### config.mk
export PLATFORM = ihp-sg13g2
export DESIGN_NAME = branch_issue_queue
export DESIGN_NICKNAME = d
export VERILOG_FILES = /design/src/rtl/branch_issue_queue.sv
export SDC_FILE = /design/constraint.sdc
export NUM_CORES = 2
export LEC_CHECK = 0
export BUFFER_PORTS_ARGS = -buffer_cell sg13g2_buf_2
export CORE_AREA = 17 17 397 400
export DETAILED_ROUTE_END_ITERATION = 8
export DIE_AREA = 0 0 414 417
export PLACE_DENSITY = 0.93
export SLEW_MARGIN = 20
export SYNTH_ARGS = -nofsm -noshare
export SYNTH_HDL_FRONTEND = slang
export SYNTH_SLANG_ARGS = --single-unit
### constraint.sdc
create_clock -name clk -period 2.67 [get_ports clk]
set_input_delay 0 -clock clk [delete_from_list [all_inputs] [get_ports clk]]
set_output_delay 0 -clock clk [all_outputs]
set_load 0.05 [all_outputs]
### src/rtl/branch_issue_queue.sv
// branch_issue_queue: in-order branch issue buffer that captures operands from writeback and issues the oldest ready entry.
// Defining BIQ_ENQ_BYPASS_EN lets a fully ready instruction skip an empty queue and issue in its enqueue cycle.
`ifndef SCOREBOARD_SIZE_WIDTH
`define SCOREBOARD_SIZE_WIDTH 4
`endif
module branch_issue_queue #(
    parameter int DEPTH = 4,
    parameter int PTR_W = $clog2(DEPTH)
) (
    input  logic                            clk,
    input  logic                            rst_n,
    input  logic                            flush_i,
    input  logic                            enq_valid_i,
    output logic                            enq_ready_o,
    input  logic [63:0]                     enq_pc_i,
    input  logic [31:0]                     enq_inst_i,
    input  logic [`SCOREBOARD_SIZE_WIDTH:0] enq_sid_i,
    input  logic [3:0]                      enq_func_code_i,
    input  logic                            enq_rs1_ready_i,
    input  logic                            enq_rs2_ready_i,
    input  logic [63:0]                     enq_rs1_value_i,
    input  logic [63:0]                     enq_rs2_value_i,
    input  logic [`SCOREBOARD_SIZE_WIDTH:0] enq_rs1_tag_i,
    input  logic [`SCOREBOARD_SIZE_WIDTH:0] enq_rs2_tag_i,
    input  logic                            wb_valid_i,
    input  logic [`SCOREBOARD_SIZE_WIDTH:0] wb_sid_i,
    input  logic [63:0]                     wb_value_i,
    output logic                            branch_valid_o,
    output logic [63:0]                     branch_pc_o,
    output logic [31:0]                     branch_inst_o,
    output logic [`SCOREBOARD_SIZE_WIDTH:0] branch_sid_o,
    output logic [63:0]                     rs1_value_o,
    output logic [63:0]                     rs2_value_o,
    output logic [3:0]                      func_code_o
);
    localparam int SW = `SCOREBOARD_SIZE_WIDTH + 1;
    localparam logic [PTR_W:0] FULL = DEPTH[PTR_W:0];
    logic [DEPTH-1:0] v, r1, r2;
    logic [63:0]      pc_q [DEPTH];
    logic [63:0]      v1_q [DEPTH];
    logic [63:0]      v2_q [DEPTH];
    logic [31:0]      inst_q [DEPTH];
    logic [SW-1:0]    sid_q [DEPTH];
    logic [SW-1:0]    t1_q [DEPTH];
    logic [SW-1:0]    t2_q [DEPTH];
    logic [3:0]       fc_q [DEPTH];
    logic [PTR_W-1:0] wr_ptr, rd_ptr;
    logic [PTR_W:0]   count;
    logic             e_r1, e_r2, head_rdy, byp, wr_en;
    logic [63:0]      e_v1, e_v2;
    // An operand whose producer broadcasts in the enqueue cycle is captured as ready
    always_comb begin
        e_r1 = enq_rs1_ready_i | (wb_valid_i & (enq_rs1_tag_i == wb_sid_i));
        e_r2 = enq_rs2_ready_i | (wb_valid_i & (enq_rs2_tag_i == wb_sid_i));
        e_v1 = enq_rs1_ready_i ? enq_rs1_value_i : wb_value_i;
        e_v2 = enq_rs2_ready_i ? enq_rs2_value_i : wb_value_i;
        enq_ready_o = count != FULL;
        head_rdy = v[rd_ptr] & r1[rd_ptr] & r2[rd_ptr] & !flush_i;
`ifdef BIQ_ENQ_BYPASS_EN
        byp = (count == '0) & enq_valid_i & e_r1 & e_r2 & !flush_i;
`else
        byp = 1'b0;
`endif
        wr_en = enq_valid_i & enq_ready_o & !flush_i & !byp;
        branch_valid_o = head_rdy | byp;
        branch_pc_o = byp ? enq_pc_i : pc_q[rd_ptr];
        branch_inst_o = byp ? enq_inst_i : inst_q[rd_ptr];
        branch_sid_o = byp ? enq_sid_i : sid_q[rd_ptr];
        rs1_value_o = byp ? e_v1 : v1_q[rd_ptr];
        rs2_value_o = byp ? e_v2 : v2_q[rd_ptr];
        func_code_o = byp ? enq_func_code_i : fc_q[rd_ptr];
    end
    always_ff @(posedge clk or negedge rst_n) begin
        if (!rst_n) begin
            v <= '0;
            r1 <= '0;
            r2 <= '0;
            wr_ptr <= '0;
            rd_ptr <= '0;
            count <= '0;
            for (int i = 0; i < DEPTH; i++) begin
                pc_q[i] <= '0;
                v1_q[i] <= '0;
                v2_q[i] <= '0;
                inst_q[i] <= '0;
                sid_q[i] <= '0;
                t1_q[i] <= '0;
                t2_q[i] <= '0;
                fc_q[i] <= '0;
            end
        end else if (flush_i) begin
            v <= '0;
            wr_ptr <= '0;
            rd_ptr <= '0;
            count <= '0;
        end else begin
            for (int i = 0; i < DEPTH; i++) begin
                if (wb_valid_i && v[i] && !r1[i] && t1_q[i] == wb_sid_i) begin
                    r1[i] <= 1'b1;
                    v1_q[i] <= wb_value_i;
                end
                if (wb_valid_i && v[i] && !r2[i] && t2_q[i] == wb_sid_i) begin
                    r2[i] <= 1'b1;
                    v2_q[i] <= wb_value_i;
                end
            end
            if (head_rdy) begin
                v[rd_ptr] <= 1'b0;
                rd_ptr <= rd_ptr + PTR_W'(1);
            end
            if (wr_en) begin
                v[wr_ptr] <= 1'b1;
                pc_q[wr_ptr] <= enq_pc_i;
                inst_q[wr_ptr] <= enq_inst_i;
                sid_q[wr_ptr] <= enq_sid_i;
                fc_q[wr_ptr] <= enq_func_code_i;
                r1[wr_ptr] <= e_r1;
                r2[wr_ptr] <= e_r2;
                v1_q[wr_ptr] <= e_v1;
                v2_q[wr_ptr] <= e_v2;
                t1_q[wr_ptr] <= enq_rs1_tag_i;
                t2_q[wr_ptr] <= enq_rs2_tag_i;
                wr_ptr <= wr_ptr + PTR_W'(1);
            end
            count <= (wr_en && !head_rdy) ? count + (PTR_W+1)'(1) :
                     (!wr_en && head_rdy) ? count - (PTR_W+1)'(1) : count;
        end
    end
endmodule

# == Word-level counts from Yosys, hierarchy flattened ==
# Index checks and enable logic that the tools add are counted.
# word_totals
ff_bits,991
output_inout_bits,235
# classes
add_sub_neg,4
magnitude_cmp,7
n_eq_ne,11
muxes,95
bitwise,15
n_reduce_logical,40
# op_table
operator,count
two-way mux 64 bit,25
bitwise mux 256 bit,3
two-way mux 256 bit,2
binary-select mux 64 bit (select 2 bit),3
bitwise mux 128 bit,1
demux 64 bit (select 2 bit),1
two-way mux 32 bit,3
binary-select mux 32 bit (select 2 bit),1
demux 32 bit (select 2 bit),1
bitwise mux 20 bit,3
== test 5 bit,10
two-way mux 4 bit,9
logical AND 1 bit,25
two-way mux 1 bit,21
bitwise mux 16 bit,1
two-way mux 5 bit,3
zero test 1 bit,11
binary-select mux 5 bit (select 2 bit),1
demux 5 bit (select 2 bit),1
two-way mux 3 bit,3
binary-select mux 4 bit (select 2 bit),1
bitwise mux 4 bit,2
demux 4 bit (select 2 bit),1
two-way mux 2 bit,4
other kinds (20),36

# == Depth between registers and ports, before layout ==
# depth
word_depth,11
depth_mapped,11

# == Worst setup path before layout ==
# No wires, ideal clock.
# synth_path
kind,flip-flop to flip-flop
start,reg count[0]
end,reg v1_q[131] (netlist name)
setup_time_ns,0.138
arrival_time_ns,1.151
required_ns,2.532
slack_ns,1.382
path_stages_with_launch,11
path_buffers,5
period_less_slack_ns,1.288
path_cell_list,dfrbpq_1 -> buf_8 -> nor2_2 -> a21oi_2 -> buf_8 -> nand3b_1 -> buf_4 -> mux2_1 -> buf_8 -> buf_16 -> a221oi_1
# synth_between
elab_chain_cells,4
# synth_rtl
item,line,source
"start, declared",48,logic [PTR_W:0] count;
"start signal, assigned",125,count <= (wr_en && !head_rdy) ? count + (PTR_W+1)'(1) :
!= test 3 bit,57,enq_ready_o = count != FULL;
AND 1 bit (2 in series),64,wr_en = enq_valid_i & enq_ready_o & !flush_i & !byp;
two-way mux 256 bit,111,if (wr_en) begin
"end signal, assigned by index",100,v1_q[i] <= wb_value_i;
"end signal, assigned by index",119,v1_q[wr_ptr] <= e_v1;
"end, declared",40,logic [63:0] v1_q [DEPTH];
# No other way between the ends.
# A chain may end at the register's enable or synchronous reset.

# == Final worst setup path ==
# layout_path
start,reg count[0]
end,reg v1_q[93] (netlist name)
# The elaborated chain is that of the path after synthesis.

==> run summary <==
DR WL Metal4: 45.2 mm
most frequent CP cell: buf_1
leakage: 3320 nW
Initial DRC Count: 5776
CP Cell Sequence: nor2_2, a21oi_2, buf_1, nand3_1, mux2_2, buf_1, buf_1, a221oi_1, dlygate4sd3_1
post-synth top area share: 53.0%
number of cells on the critical path: 9
Yosys top cell by area: dfrbpq_1
initial antenna violation count: 4
net count after synthesis: 4319
most frequent cell after synthesis: dfrbpq_1
largest net degree at the start of global routing: 17
CP arrival: 2.89 ns
Final WS setup: 0.0662 ns
mean routed wirelength per cell: 54.5 um
Worst-Skew Late Latency: 0.41 ns
Fin Setup TNS: 0 ns
Seq cells post-synth: 991
Finished Core Util: 76.3%
IO buf count: 553
Comb pwr share: 22.4%
Synth area leaders: dfrbpq_1, mux2_1, mux4_1
Net Sw Frac: 25.9%
Worst EP required: 2.95 ns
VDD IR max: 12.3 mV
Final Critical Period: 2.60 ns
critical path class: flop to flop
Post-CTS Setup Bufs: 0
first-pass GRT wire length: 399 mm
Die W: 414 um
setup violators final: 0
TritonCTS Sinks: 991
Reg area: 48500 um2
multi-input logic area: 35400 um2
crit-path leading delay family: buffers and inverters
TritonCTS clock tree: done
FMAX: 0.384 GHz
DP Worst Slack: 0.515 ns
Filler cells: 4283
hold path cells: 4
failing checks: max-fanout violations
max-fanout violation count: 1
die area: 173000 um2
Initial Util: 63.8%
post-synth cell types: 35
final-stage net count: 5511
Clock Skew: 0.0156 ns
Via Count: 45044
Top-Level Pins: 554
std cell rows: 100
CTS clk-pin slew, worst paths: 0.03 ns
TritonRoute pass-1 iters: 5
Diodes inserted: 0
layout cell share with drive strength beyond 1: 15.4%
routed vias/inst: 8.67
TritonCTS Buffers: 173
crit start category: flop
area of the core: 144000 um2
WL Metal2: 127 mm
vias in the first global route: 43008
Post-synth top flop: dfrbpq_1
switching power: 14.9 mW
clock share of power: 25.8%
clock buffer depth: 4
residual DRC count: 0
Total Routed Length: 283 mm
Slew headroom: 69.2%
final period utilization: 97.5%
Metal3 wire len: 109 mm
hpwl dp: 166 mm
status: finished, violations left
area delta synth->final: 19.7%
HP Start: enq_rs2_value_i[17]
crit-path max cell delay: 0.43 ns
CP Max Fanout: 8
Hold Path Class: primary input to flop
htree depth: 5
Total Routing Usage GR: 20.5%
Seq pwr share: 51.9%
PD cells: 524 nW/um2
gr ovfl total: 0
gp weighted congestion: 0.595
Max Cap Viol: 0
Hold Vio Cnt, Final: 0
slew at the pin with the worst max-slew slack: 0.773 ns
Cells after Synth: 4000
register area share after synthesis: 53.0%
FF-to-FF path depth: 9
CP bufs+invs: 4
Tapcells: 0
CP max stage cell: dlygate4sd3_1
post-route ant nets: 0
CTS root buffer: buf_16
die height: 417 um
Reg2Reg Launch Point: count[0]
Pint: 42.5 mW
fin. max-slew vios: 0
yosys warns: 1
Syn Area/Cell: 22.9 um2
synthesized cell area: 91600 um2
Worst Setup SP: count[0]
Critical Path End Type: flop
list of most frequent post-synthesis cells: dfrbpq_1, mux2_1, inv_1, buf_1, nor2_1
R2R Setup Slk: 0.07 ns
-- cells by family (layout without fill, tap and decap cells) --
family | count (synthesis) | count (layout) | share of synthesized area [%]
multiplexers | 1083 | 1083 | 26.5
flip-flops | 991 | 991 | 53.0
AND/OR/NAND/NOR | 595 | 595 | 5.52
buffers and inverters | 866 | 2061 | 8.31
XOR/XNOR | 53 | 53 | 0.840
AO/OA/AOI/OAI | 412 | 412 | 5.77
-- registers in the layout, indices dropped and copies added, names as in the netlist --
name    cells
count       3
fc_q       16
inst_q    128
pc_q      256
r1          4
r2          4
rd_ptr      2
sid_q      20
t1_q       20
t2_q       20
v           4
v1_q      256
v2_q      256
wr_ptr      2
-- what timing repair did --
action,CTS,global route
hold buffers,366,0
hold endpoints to repair,982,0
setup endpoints to repair,0,15
gates resized for setup,0,1
-- power groups by stage --
stage / Sequential, mW / Clock [mW] / Combinational [mW]
after floorplan: 28.3 / 0 / 8.26
after CTS: 29.3 / 14.4 / 12.1
final: 29.8 / 14.8 / 12.8
after detailed placement: 29.2 / 0 / 11.1
after global routing: 30.0 / 15.1 / 13.3
after global placement: 28.9 / 0 / 10.7
-- per-layer routing --
layer	part of all wire, %	track usage, %
Metal5	0.81	0.226
Metal4	16	6.06
Metal3	38	27.8
Metal2	45	51.0
-- worst min-delay path, stage by stage --
cell and delay (ns):
buf_2 0.05, nand2_1 0.05, o21ai_1 0.16, mux2_1 0.14
-- cells in the final DEF (no fill, tap or decap), types with 7 or more instances in the layout --
cell           synthesis  final
dfrbpq_1             991    991
mux2_1               850    849
buf_2                106    593
buf_1                281    579
dlygate4sd3_1          0    366
inv_1                335    336
nor2_1               268    268
a221oi_1             257    257
mux4_1               233    233
buf_16                 6    177
nand3_1              139    139
nand2_1               79     79
a22oi_1               73     73
o21ai_1               72     72
nand4_1               68     68
xnor2_1               32     32
xor2_1                21     21
a21oi_1                7      7
-- worst paths after layout --
path,to
setup / recovery,v1_q[93]
hold / removal,v2_q[209]
setup reg to reg,v1_q[93]
hold reg to reg,v1_q[188]
max in group asynchronous,inst_q[75]
min in group asynchronous,v1_q[200]
-- stage by stage --
step	hold slack [ns]	area, um2	instances	total power, mW
CTS	0.000939	110000	5195	55.8
floorplan	0.0970	91600	4000	36.6
detailed placement	0.210	95600	4651	40.3
global placement	0.207	95600	4651	39.6
finish	0.0789	110000	5195	57.4
global route	0.0286	110000	5195	58.4
-- cell type report --
| cell class | instances | area share, % |
|---|---|---|
| Clock inverter | 1 | 0.00497 |
| Inverter | 335 | 1.66 |
| Timing Repair Buffer | 1548 | 14.4 |
| Sequential cell | 991 | 44.3 |
| Multi-Input combinational cell | 2143 | 32.3 |
| Clock buffer | 177 | 7.33 |
(Power assumes the default switching activity.)
